==> src/rtl/fifo_uart_tx.sv <==
// FIFO drain stage: pops one word per frame and serialises it onto a UART-style TX line
// (start bit, WIDTH data bits LSB first, optional parity, 1 or 2 stop bits).
module fifo_uart_tx #(
  parameter int WIDTH        = 8,
  parameter int CLKS_PER_BIT = 16,
  parameter int PARITY_EN    = 0,
  parameter int PARITY_ODD   = 0,
  parameter int STOP_BITS    = 1
) (
  input  logic             clk,
  input  logic             res,
  input  logic             enable,
  input  logic             empty,
  input  logic [WIDTH-1:0] rdata,
  output logic             rd_en,
  output logic             tx,
  output logic             busy,
  output logic             frame_done
);

  localparam int CW = (CLKS_PER_BIT > 2) ? $clog2(CLKS_PER_BIT) : 1;
  localparam int BW = $clog2(WIDTH + 1);
  localparam logic [CW-1:0] BAUD_RELOAD = CW'(CLKS_PER_BIT - 1);
  localparam logic [BW-1:0] LAST_DATA   = BW'(WIDTH - 1);
  localparam logic [BW-1:0] LAST_STOP   = BW'(STOP_BITS - 1);
  localparam logic          ODD_INV     = (PARITY_ODD != 0);

  typedef enum logic [2:0] {
    IDLE, FETCH, LOAD, START, DATA, PARITY, STOP
  } state_e;

  state_e           state_q, state_d;
  logic [WIDTH-1:0] shift_q, shift_d;
  logic [CW-1:0]    baud_q, baud_d;
  logic [BW-1:0]    bit_q, bit_d;
  logic             parity_q, parity_d;
  logic             tx_q, tx_d;
  logic             baud_tick;
  logic             can_start;

  assign baud_tick = (baud_q == '0);
  assign can_start = enable & ~empty;

  // NOTE: every _d gets its hold value first so no path through the case leaves a latch.
  always_comb begin
    state_d  = state_q;
    shift_d  = shift_q;
    baud_d   = baud_q;
    bit_d    = bit_q;
    parity_d = parity_q;

    unique case (state_q)
      IDLE:  if (can_start) state_d = FETCH;
      FETCH: state_d = LOAD;
      LOAD: begin
        shift_d  = rdata;
        parity_d = (^rdata) ^ ODD_INV;
        baud_d   = BAUD_RELOAD;
        bit_d    = '0;
        state_d  = START;
      end
      START: begin
        if (baud_tick) begin
          baud_d  = BAUD_RELOAD;
          state_d = DATA;
        end else begin
          baud_d = baud_q - CW'(1);
        end
      end
      DATA: begin
        if (baud_tick) begin
          shift_d = shift_q >> 1;
          baud_d  = BAUD_RELOAD;
          if (bit_q == LAST_DATA) begin
            bit_d   = '0;
            state_d = (PARITY_EN != 0) ? PARITY : STOP;
          end else begin
            bit_d = bit_q + BW'(1);
          end
        end else begin
          baud_d = baud_q - CW'(1);
        end
      end
      PARITY: begin
        if (baud_tick) begin
          baud_d  = BAUD_RELOAD;
          bit_d   = '0;
          state_d = STOP;
        end else begin
          baud_d = baud_q - CW'(1);
        end
      end
      STOP: begin
        if (baud_tick) begin
          if (bit_q == LAST_STOP) begin
            bit_d   = '0;
            state_d = can_start ? FETCH : IDLE;
          end else begin
            bit_d  = bit_q + BW'(1);
            baud_d = BAUD_RELOAD;
          end
        end else begin
          baud_d = baud_q - CW'(1);
        end
      end
      default: state_d = IDLE;
    endcase

    // tx is registered from the next state so the line changes on the state entry edge.
    unique case (state_d)
      START:   tx_d = 1'b0;
      DATA:    tx_d = shift_d[0];
      PARITY:  tx_d = parity_d;
      default: tx_d = 1'b1;
    endcase
  end

  // NOTE: state updates use non-blocking assignments so every flop samples pre-edge values.
  always_ff @(posedge clk or posedge res) begin
    if (res) begin
      state_q  <= IDLE;
      shift_q  <= '0;
      baud_q   <= '0;
      bit_q    <= '0;
      parity_q <= 1'b0;
      tx_q     <= 1'b1;
    end else begin
      state_q  <= state_d;
      shift_q  <= shift_d;
      baud_q   <= baud_d;
      bit_q    <= bit_d;
      parity_q <= parity_d;
      tx_q     <= tx_d;
    end
  end

  assign tx         = tx_q;
  assign rd_en      = (state_q == FETCH);
  assign busy       = (state_q != IDLE);
  assign frame_done = (state_q == STOP) && baud_tick && (bit_q == LAST_STOP);

endmodule

==> config.mk <==
export PLATFORM = ihp-sg13g2
export DESIGN_NAME = fifo_uart_tx
export DESIGN_NICKNAME = d
export VERILOG_FILES = /design/src/rtl/fifo_uart_tx.sv
export SDC_FILE = /design/constraint.sdc
export NUM_CORES = 1
export LEC_CHECK = 0
export BUFFER_PORTS_ARGS = -buffer_cell sg13g2_buf_1
export CORE_MARGIN = 25
export CORE_UTILIZATION = 33
export DETAILED_ROUTE_END_ITERATION = 8
export MAX_ROUTING_LAYER = Metal4
export SYNTH_ARGS = -nofsm -noshare
export SYNTH_HDL_FRONTEND = slang
export SYNTH_SLANG_ARGS = --single-unit
==> constraint.sdc <==
create_clock -name clk -period 1.6 [get_ports clk]
set_input_delay 0.24 -clock clk [delete_from_list [all_inputs] [get_ports clk]]
set_output_delay 0.24 -clock clk [all_outputs]
set_load 0.01 [all_outputs]
Word level (Yosys, flattened, before mapping)
Index checks and enable logic that the tools add are counted.

Add/subtract/negate cells: 2. Equality and inequality tests: 14. Multiplexer cells: 23. Bitwise logic cells: 2. Reduce and logical (&&, ||, !) cells: 14.

Operators with widths (number): two-way mux 4 bit (8); two-way mux 3 bit (7); case mux 3 bit (7 select lines) (1); case mux 4 bit (4 select lines) (1); case mux 8 bit (2 select lines) (1); == test 3 bit (second input constant) (5); case mux 4 bit (3 select lines) (1); == test 3 x 2 -> 1 bit (second input constant) (3); zero test 4 bit (2); two-way mux 8 bit (1); parity 8 bit (1); inequality test 2 bit (second input constant) (3); nonzero test 3 bit (2); adder 4 x 1 -> 4 bit (second input constant) (1); == test 4 x 3 -> 1 bit (second input constant) (1); AND reduction 2 bit (2); AND reduction 4 bit (1); nonzero test 4 bit (1); subtractor 4 x 1 -> 4 bit (second input constant) (1); == test 3 x 1 -> 1 bit (second input constant) (1); zero test 3 bit (1); inequality test 3 bit (second input constant) (1); case mux 1 bit (3 select lines) (1); OR reduction 3 bit (1); 5 further kinds (7).

Bits in registers: 21. Input bits: 12. Output and inout port bits: 4. Word-level logic and storage cells: 62.

Depth between registers and ports, before layout
Gate-level depths: netlist (run 1).

Depth in word-level cells: 8. Mapped depth: 7. Mapped depth without buffers: 5.

Least setup slack after synthesis (run 1)
No wires, ideal clock.

Path type: flip-flop to output port. From: register baud_q[0]. To: output port frame_done. Arrival: 0.870 ns. Data required time: 1.360 ns. Slack: 0.490 ns. Stages on the path, launching flop included: 5. Cells stage by stage: dfrbpq_1 buf_8 nor4_2 and4_1 and2_1.

Longest elaborated chain between the ends: 3.

Ends and longest elaborated chain: from (decl) (RTL line 34) `logic [CW-1:0] baud_q, baud_d;`; from (signal assigned) (RTL line 130) `baud_q <= baud_d;`; zero test 4 bit (RTL line 41) `assign baud_tick = (baud_q == '0);`; logical AND 1 bit (2 in a row) (RTL line 140) `assign frame_done = (state_q == STOP) && baud_tick && (bit_q == LAST_STOP);`; to (decl) (RTL line 18) `output logic frame_done`.

Every way passes these cells.

Worst setup path after layout (run 1)
Same ends and word-level chain as after synthesis.

==> summary.md, run 1 <==
| Metric | Value |
|---|---|
| Setup TNS | 0 ps |
| Hold Violations, Final | 0 |
| Syn Area/Cell | 14.7 um^2 |
| Main flop type after synthesis | dfrbpq_1 |
| Detailed-route via count | 1230 |
| # Post-CTS Setup Buffers | 0 |
| Synthesized flop and latch total | 21 |
| Peak Freq | 694 MHz |
| DIE HEIGHT | 135 um |
| Cells after Synth | 161 |
| Starting Density | 33.9% |
| R2r setup slk | 350 ps |
| Crit. End Element | output port |
| CTS Sinks | 21 |
| Final HPWL DP | 3.39 mm |
| Worst vdd ir | 4.43 mV |
| Vias in the first global route | 1274 |
| DR WL Metal3 | 1.98 mm |
| I/O pin cnt | 16 |
| CTS tree | done |
| Sequential element share of the synthesized area | 43.5% |
| TritonCTS Buffers | 5 |
| Crit path kind | reg -> out |
| Cell Pwr Density | 390 nW/um^2 |
| GPL Wtd Cong | 0.566 |
| Distinct cells, synth | 26 |
| Initial antenna violation count | 0 |
| Aggregate global routing overflow | 0 |
| Tcrit/Tclk final | 90.0% |
| DRT iter0 DRCs | 65 |
| Synth warn | 1 |
| Wire length on Metal4 | 90 um |
| Run status | complete, no violations |
| Most frequent cells in the layout | 31 x buf_1, 25 x nand2_1, 21 x dfrbpq_1 |
| Clock latency on the worst-skew pair | 190 ps |
| Layout overhead on the synthesized area | 9.81% |
| Max-slew violation count | 0 |
| Worst path slowest cell | nor4_2 |
| Static leakage | 281 nW |
| Worst-path clk slew | 50 ps |
| FILL cells | 465 |
| # hold bufs at CTS | 0 |
| Htree depth | 2 |
| Vias/cell | 6.44 |
| Residual DRC | 0 |
| Die ar. | 18100 um^2 |
| Post-synthesis net count | 173 |
| PnR worst setup slack | 160 ps |
| Final Routed Wirelength | 4.39 mm |
| Metal2 Wirelength | 2.32 mm |
| Mapped cell area | 2370 um^2 |
| CP Cell Sequence | buf_1 > nor4_2 > and4_1 > and2_1 > buf_1 |
| Slew margin rel. | 88.4% |
| CP most frequent cell | buf_1 |
| Largest net degree at the start of global routing | 9 |
| Max cap viols | 0 |
| First-pass GRT wire length | 7.42 mm |
| Tapcell Cnt | 0 |
| DR WL/cell | 23.0 um |
| Root Buffer | buf_4 |
| Max-fanout violation count | 0 |
| Nets | 202 |
| Final setup violation count | 0 |
| Slew @ Worst Pin | 290 ps |
| Share of cells above drive strength 1 | 5.24% |
| CP Data Arrival Time | 1200 ps |
| # resized after CTS | 0 |
| Gr usage total | 4.96% |
| Antenna Cells | 0 |
| Dpl cells | 183 |
| RSZ-0062 raised after global routing | false |
| Pre-CTS setup slack | 363 ps |
| Post-Layout Cell Count | 191 |
| Antenna Nets Post-Route | 0 |
| Chip width | 135 um |
| Row count | 22 |
| Hold Crit Class | in -> reg |
| Commonest non-fill, non-tap cell in the layout | buf_1 |
| Clock Path Buffers | 2 |
| Core box area | 6990 um^2 |
| Max stage delay on crit path | 240 ps |
| Layout Skew | 8.00 ps |
| Detailed-router iteration count before antenna repair | 4 |
| Required time worst endpoint | 1360 ps |
| PortBufs | 15 |
| Fin crit period | 1440 ps |
| Overall Power | 0.00102 W |
| CP Max Fanout | 7 |
| Startpoint Class | flop |
[metrics by stage]
step | area, um^2 | utilization [%] | hold WS [ps]
after floorplan | 2370 | - | 264
after global placement | 2510 | 35.9 | 282
after detailed placement | 2510 | 35.9 | 280
after CTS | 2600 | 37.2 | 227
after global routing | 2600 | 37.2 | 236
final | 2600 | 37.2 | 234
[worst max-delay path: cells and delay by family, from the launching register on]
| kind | cells | cell delay (ps) |
|---|---|---|
| DFF | 1 | 190 |
| and+or+nand+nor | 3 | 590 |
| buffers and inverters | 2 | 240 |
[registers in the layout (all words and copies together) (netlist names)]
| register | cells |
|---|---|
| baud_q | 4 |
| state_q | 3 |
| shift_q | 8 |
| bit_q | 4 |
| parity_q | 1 |
| tx | 1 |
[synth_stat cells, types with 2 or more instances]
cell type  instances  area (um^2)
a21o_1             2         25.4
a21oi_1            8         72.6
a221oi_1           3         43.5
a22oi_1           12          130
and2_1             3         27.2
and3_1             2         25.4
buf_1              8         58.1
dfrbpq_1          21         1030
inv_1              8         43.5
nand2_1           25          181
nand2b_1           2         18.1
nand3_1            5         45.4
nand3b_1           2         25.4
nand4_1            3         32.7
nor2_1            14          102
nor2b_1            3         27.2
nor3_1             5         45.4
nor4_2             4         87.1
o21ai_1           16          145
or2_1              3         27.2
xnor2_1            7          102
[routing by layer]
| layer | vias up | track usage (%) | share of wire, % |
|---|---|---|---|
| Metal5 | - | - | 0 |
| Metal4 | 0 | 0 | 2.0 |
| Metal3 | 18 | 5.86 | 45 |
| Metal2 | 564 | 8.73 | 53 |
| Metal1 | 648 | - | - |
[final cells by class]
class | count | area, um^2 | area share, %
Clock inverter | 3 | 16.3 | 0.628
Inverter | 8 | 43.5 | 1.67
Timing Repair Buffer | 31 | 225 | 8.65
Sequential cell | 21 | 1030 | 39.6
Clock buffer | 5 | 72.6 | 2.79
Multi-Input combinational cell | 123 | 1210 | 46.7
[cell families (layout without fill, tap and decap cells)]
| family | after synthesis | after routing | share of synthesized area, % |
|---|---|---|---|
| and+or+nand+nor | 75 | 75 | 29.4 |
| AOI/OAI and AO/OA | 41 | 41 | 17.6 |
| DFF | 21 | 21 | 43.5 |
| buffers and inverters | 17 | 47 | 5.29 |
| xor gates and xnor gates | 7 | 7 | 4.29 |
[report_power, final]
| part | internal, W | switching [W] |
|---|---|---|
| Combinational | 0.0000209 | 0.0000234 |
| Sequential | 0.000720 | 0.00000596 |
| Clock | 0.000121 | 0.000124 |
[worst paths after layout]
path,start,to,depth (start not counted)
worst max-delay path,baud_q[0],frame_done,5
worst min-delay path,rdata[7],shift_q[7],3
worst max register to register,state_q[2],state_q[0],6
worst min register to register,shift_q[2],shift_q[2],2
max in group asynchronous,res,shift_q[3],3
min in group asynchronous,res,bit_q[0],2
No activity file was read; power rests on OpenSTA's default activity.
==> run 2: changes to the inputs <==
PLACE_DENSITY = 0.55   (was not set)
==> summary.md, run 2 (synthesized netlist as in run 1, its figures left out) <==
| Metric | Value |
|---|---|
| Run status | complete, no violations (unchanged) |
| I/O pin cnt | 16 (unchanged) |
| Max stage delay on crit path | 250 ps (was 240 ps) |
| Vias in the first global route | 1328 (was 1274) |
| Core box area | 6990 um^2 (unchanged) |
| PortBufs | 15 (unchanged) |
| DRT iter0 DRCs | 82 (was 65) |
| Dpl cells | 183 (unchanged) |
| Most frequent cells in the layout | 30 x buf_1, 25 x nand2_1, 21 x dfrbpq_1 (was 31 x buf_1, 25 x nand2_1, 21 x dfrbpq_1) |
| Placed Area | 2510 um^2 (about the same) |
| Nets | 202 (unchanged) |
| Cell Pwr Density | 392 nW/um^2 (was 390 nW/um^2) |
| # Post-CTS Setup Buffers | 0 (unchanged) |
| Worst-path clk slew | 50 ps (about the same) |
| Antenna Nets Post-Route | 0 (unchanged) |
| First-pass GRT wire length | 8.02 mm (was 7.42 mm) |
| DR WL/cell | 25.6 um (was 23.0 um) |
| Max cap viols | 0 (unchanged) |
| Logic pwr share | 4.4% (about the same) |
| Buffers plus inverters on the worst setup path | 2 (unchanged) |
| TritonCTS Buffers | 5 (unchanged) |
| Largest register by flop count | shift_q (unchanged) |
| Max-fanout violation count | 0 (unchanged) |
| FILL cells | 456 (was 465) |
| Peak Freq | 688 MHz (was 694 MHz) |
| Final Cell Area | 2600 um^2 (about the same) |
| Sw Share | 15.5% (was 15.1%) |
| Final HPWL DP | 3.70 mm (was 3.39 mm) |
| Aggregate global routing overflow | 0 (unchanged) |
| Max-slew violation count | 0 (unchanged) |
| Setup TNS | 0 ps (unchanged) |
| Flop pwr share | 71.2% (was 71.5%) |
| Starting Density | 33.9% (unchanged) |
| Post-Layout Cell Count | 191 (unchanged) |
| Top flop regs | shift_q (8), baud_q (4), bit_q (4) (unchanged) |
| CP most frequent cell | buf_1 (unchanged) |
| Share of cells above drive strength 1 | 5.76% (was 5.24%) |
| Slew margin rel. | 87.8% (was 88.4%) |
| Slew @ Worst Pin | 307 ps (was 290 ps) |
| Layout Skew | 7.93 ps (was 8.00 ps) |
| Clock power share | 24.4% (was 24.1%) |
| Largest net degree at the start of global routing | 9 (unchanged) |
| CTS tree | done (unchanged) |
| Tapcell Cnt | 0 (unchanged) |
| Antenna Cells | 0 (unchanged) |
| Vias/cell | 6.66 (was 6.44) |
| CP top delay family | simple AND/OR/NAND/NOR gates (unchanged) |
| Clock latency on the worst-skew pair | 200 ps (was 190 ps) |
| DIE HEIGHT | 135 um (unchanged) |
| Commonest non-fill, non-tap cell in the layout | buf_1 (unchanged) |
| GPL Wtd Cong | 0.588 (was 0.566) |
| CTS Sinks | 21 (unchanged) |
| Flip-flop count of the largest register after layout | 8 (unchanged) |
| Required time worst endpoint | 1360 ps (about the same) |
| Fin crit period | 1450 ps (was 1440 ps) |
| Final Routed Wirelength | 4.89 mm (was 4.39 mm) |
| Detailed-route via count | 1272 (was 1230) |
| Root Buffer | buf_4 (unchanged) |
| Chip width | 135 um (unchanged) |
| Hold Violations, Final | 0 (unchanged) |
| Static leakage | 283 nW (was 281 nW) |
| Crit path kind | reg -> out (unchanged) |
| Worst hold slack | 231 ps (was 234 ps) |
| Row count | 22 (unchanged) |
| Crit. End Element | output port (unchanged) |
| Detailed-router iteration count before antenna repair | 4 (unchanged) |
| CP Max Fanout | 5 (was 7) |
| CP Cell Sequence | buf_1 > nor4_2 > and4_1 > and2_1 > buf_1 (unchanged) |
| Initial antenna violation count | 0 (unchanged) |
| Int Pwr | 0.000861 W (was 0.000862 W) |
| RSZ-0062 raised after global routing | false (unchanged) |
| Layout overhead on the synthesized area | 9.89% (was 9.81%) |
| Worst vdd ir | 5.55 mV (was 4.43 mV) |
| Gr usage total | 5.46% (was 4.96%) |
| Sw power | 0.000158 W (was 0.000153 W) |
| Final setup violation count | 0 (unchanged) |
| CP Data Arrival Time | 1210 ps (was 1200 ps) |
| Clock Path Buffers | 2 (unchanged) |
| Tcrit/Tclk final | 90.8% (was 90.0%) |
| Die ar. | 18100 um^2 (unchanged) |
| Hold Crit Class | in -> reg (unchanged) |
| Startpoint Class | flop (unchanged) |
| Util after Layout | 37.2% (about the same) |
| Htree depth | 2 (unchanged) |
| Residual DRC | 0 (unchanged) |
| Worst path slowest cell | and4_1 (was nor4_2) |
run 2: changes by cell type in the layout (fill, tap and decap cells not counted):
cell	change
buf_2	+1
buf_1	-1
run 2: cell type report:
| class | instances | area, um^2 | share of cell area, % |
|---|---|---|---|
| clock buffer | 5 | 72.6 | 2.79 |
| clock inverter | 3 | 16.3 | 0.628 |
| sequential | 21 | 1030 | 39.5 |
| inverter | 8 | 43.5 | 1.67 |
| multi-input combinational | 123 | 1210 | 46.7 |
| timing repair buffer | 31 | 227 | 8.72 |
run 2: repair_timing:
item / 4_1_cts / 5_1_grt
hold buffers: 0 / 0
endpoints found under the hold margin: 0 / 0
endpoints found under the setup margin: 0 / 1
resized for setup: 0 / 0
run 2: final timing paths:
| path | to | slack [ps] | start | depth (start not counted) |
|---|---|---|---|---|
| worst max-delay path | frame_done | 150 | baud_q[0] | 5 |
| worst min-delay path | shift_q[7] | 230 | rdata[7] | 3 |
| worst max register to register | baud_q[0] | 250 | baud_q[0] | 7 |
| worst min register to register | shift_q[3] | 290 | shift_q[3] | 2 |
| max in group asynchronous | state_q[1] | 910 | res | 3 |
| min in group asynchronous | bit_q[2] | 390 | res | 2 |
run 2: metal layers:
metal	wire, um	vias up	track usage [%]
Metal1	-	645	-
Metal4	91	0	0.155
Metal5	0	-	-
Metal2	2610	595	9.91
Metal3	2190	32	6.12
run 2: tightest hold or removal path, cell delays in order:
cell and delay, ps:
buf_1 70, nand2_1 40, o21ai_1 40
run 2: stage by stage:
stage	setup WS, ps	power [W]
floorplan	490	0.000761
global placement	293	0.000779
detailed placement	258	0.000780
CTS	83.8	0.00103
global route	14.8	0.00105
finish	147	0.00102
run 2: power by group through the flow:
| stage | clock, W | combinational (W) | sequential [W] |
|---|---|---|---|
| finish | 0.000248 | 0.0000448 | 0.000726 |
| global route | 0.000275 | 0.0000517 | 0.000727 |
| CTS | 0.000255 | 0.0000459 | 0.000726 |
| detailed placement | 0 | 0.0000451 | 0.000735 |
| global placement | 0 | 0.0000440 | 0.000734 |
| floorplan | 0 | 0.0000287 | 0.000732 |
==> run 3: changes to the inputs <==
CELL_PAD_IN_SITES_DETAIL_PLACEMENT = 1   (was not set)
CELL_PAD_IN_SITES_GLOBAL_PLACEMENT = 1   (was not set)
PLACE_DENSITY = 0.66   (was 0.55)
==> summary.md, run 3 (synthesized netlist as in run 1, its figures left out) <==
| Metric | Value |
|---|---|
| WHS Endpoint | shift_q[7] (unchanged) |
| CTS tree | done (unchanged) |
| Crit. End Element | output port (unchanged) |
| Worst hold start | rdata[7] (unchanged) |
| Final setup violation count | 0 (unchanged) |
| # hold bufs at CTS | 0 (unchanged) |
| DR WL Metal3 | 2.17 mm (was 2.19 mm) |
| Multi-input gate area | 1210 um^2 (unchanged) |
| Starting Density | 33.9% (unchanged) |
| Tcrit/Tclk final | 83.4% (was 90.8%) |
| CP Max Fanout | 8 (was 5) |
| I/O pin cnt | 16 (unchanged) |
| Worst r2r dst | tx (was baud_q[0]) |
| DR top layer | Metal4 (unchanged) |
| Final HPWL DP | 4.04 mm (was 3.70 mm) |
| CTS Sinks | 21 (unchanged) |
| Flip-flop count of the largest register after layout | 8 (unchanged) |
| Peak Freq | 749 MHz (was 688 MHz) |
| Layout Skew | 4.32 ps (was 7.93 ps) |
| Largest net degree at the start of global routing | 9 (unchanged) |
| DR WL/cell | 26.7 um (was 25.6 um) |
| Chip width | 135 um (unchanged) |
| Fin crit period | 1330 ps (was 1450 ps) |
| Gr usage total | 5.70% (was 5.46%) |
| Cell Pwr Density | 391 nW/um^2 (was 392 nW/um^2) |
| Commonest non-fill, non-tap cell in the layout | buf_1 (unchanged) |
| DIE HEIGHT | 135 um (unchanged) |
| Crit path kind | reg -> out (unchanged) |
| Register Area | 1030 um^2 (unchanged) |
| Hold Violations, Final | 0 (unchanged) |
| Detailed-route via count | 1272 (unchanged) |
| Setup TNS | 0 ps (unchanged) |
| Worst hold slack | 234 ps (was 231 ps) |
| Reg2Reg Depth | 5 (was 7) |
| Worst Hold Depth | 3 (unchanged) |
| RSZ-0062 raised after global routing | false (unchanged) |
| Residual DRC | 0 (unchanged) |
| Reg2reg start | baud_q[0] (unchanged) |
| Final Routed Wirelength | 5.10 mm (was 4.89 mm) |
| GPL Wtd Cong | 0.569 (was 0.588) |
| Static leakage | 261 nW (was 283 nW) |
| Antenna Cells | 0 (unchanged) |
| Final Cell Area | 2600 um^2 (unchanged) |
| Worst-path clk slew | 50 ps (about the same) |
| TritonCTS Buffers | 5 (unchanged) |
| Die ar. | 18100 um^2 (unchanged) |
| Root Buffer | buf_4 (unchanged) |
| Clock latency on the worst-skew pair | 190 ps (was 200 ps) |
| Aggregate global routing overflow | 0 (unchanged) |
| Max-slew violation count | 0 (unchanged) |
| Util after Layout | 37.2% (unchanged) |
| Antenna Nets Post-Route | 0 (unchanged) |
| R2r setup slk | 320 ps (was 250 ps) |
| Vias/cell | 6.66 (unchanged) |
| Vias in the first global route | 1379 (was 1328) |
| Core box area | 6990 um^2 (unchanged) |
| Share of cells above drive strength 1 | 5.76% (unchanged) |
| Max-fanout violation count | 0 (unchanged) |
| Slew @ Worst Pin | 343 ps (was 307 ps) |
| Htree depth | 2 (unchanged) |
| FILL cells | 534 (was 456) |
| # Post-CTS Setup Buffers | 0 (unchanged) |
| Clock Path Buffers | 2 (unchanged) |
| Dpl cells | 183 (unchanged) |
| Nets | 202 (unchanged) |
| Max cap viols | 0 (unchanged) |
| DRT iter0 DRCs | 82 (unchanged) |
| Tapcell Cnt | 0 (unchanged) |
| Worst vdd ir | 3.83 mV (was 5.55 mV) |
| # resized after CTS | 0 (unchanged) |
| CP Data Arrival Time | 1090 ps (was 1210 ps) |
| Run status | complete, no violations (unchanged) |
| Slew margin rel. | 86.3% (was 87.8%) |
| Wire length on Metal4 | 54 um (was 91 um) |
| Hold Crit Class | in -> reg (unchanged) |
| Initial antenna violation count | 0 (unchanged) |
| Placed Area | 2510 um^2 (unchanged) |
| Largest register by flop count | shift_q (unchanged) |
| Required time worst endpoint | 1360 ps (about the same) |
| First-pass GRT wire length | 8.60 mm (was 8.02 mm) |
| Layout overhead on the synthesized area | 9.89% (unchanged) |
| Top flop regs | shift_q (8), baud_q (4), bit_q (4) (unchanged) |
| Startpoint Class | flop (unchanged) |
| Post-Layout Cell Count | 191 (unchanged) |
| Most frequent cells in the layout | 30 x buf_1, 25 x nand2_1, 21 x dfrbpq_1 (unchanged) |
| PortBufs | 15 (unchanged) |
| Row count | 22 (unchanged) |
| Metal2 Wirelength | 2.87 mm (was 2.61 mm) |
| Detailed-router iteration count before antenna repair | 4 (unchanged) |
## run 3: worst max-delay path by stage
stage               start         end  slack [ps]  depth (start not counted)
5_1_grt        state_q[0]       rd_en         140                          5
3_5_place_dp    baud_q[0]  shift_q[3]         330                          5
6_report       state_q[1]        busy         270                          4
4_1_cts        state_q[0]       rd_en         250                          5
2_1_floorplan   baud_q[0]  frame_done         490                          4
3_3_place_gp    baud_q[0]          tx         360                          6
## run 3: report_power, final
group | internal (W) | switching, W
Clock | 0.000121 | 0.000123
Sequential | 0.000720 | 0.00000762
Combinational | 0.0000201 | 0.0000249
Total | 0.000861 | 0.000155
## run 3: area by class of cell
class / count / share of cell area, %
Clock buffer: 5 / 2.79
Inverter: 8 / 1.67
Clock inverter: 3 / 0.628
Timing Repair Buffer: 31 / 8.72
Sequential cell: 21 / 39.5
Multi-Input combinational cell: 123 / 46.7
## run 3: critical path, stage by stage, from the launching register on
cell and delay, ps:
dfrbpq_1 240, buf_1 160, nor2_1 290, nand2_1 110
buf_1 100
## run 3: through the flow
stage	total power, W	worst slack [ps]
after floorplan	0.000761	490
after global placement	0.000779	363
after detailed placement	0.000781	333
after CTS	0.00102	253
after global routing	0.00105	144
final	0.00102	265
## run 3: metal layers
| layer | vias up | track usage [%] |
|---|---|---|
| Metal1 | 646 | - |
| Metal2 | 609 | 10.6 |
| Metal3 | 17 | 6.28 |
| Metal4 | 0 | 0 |
| Metal5 | - | - |
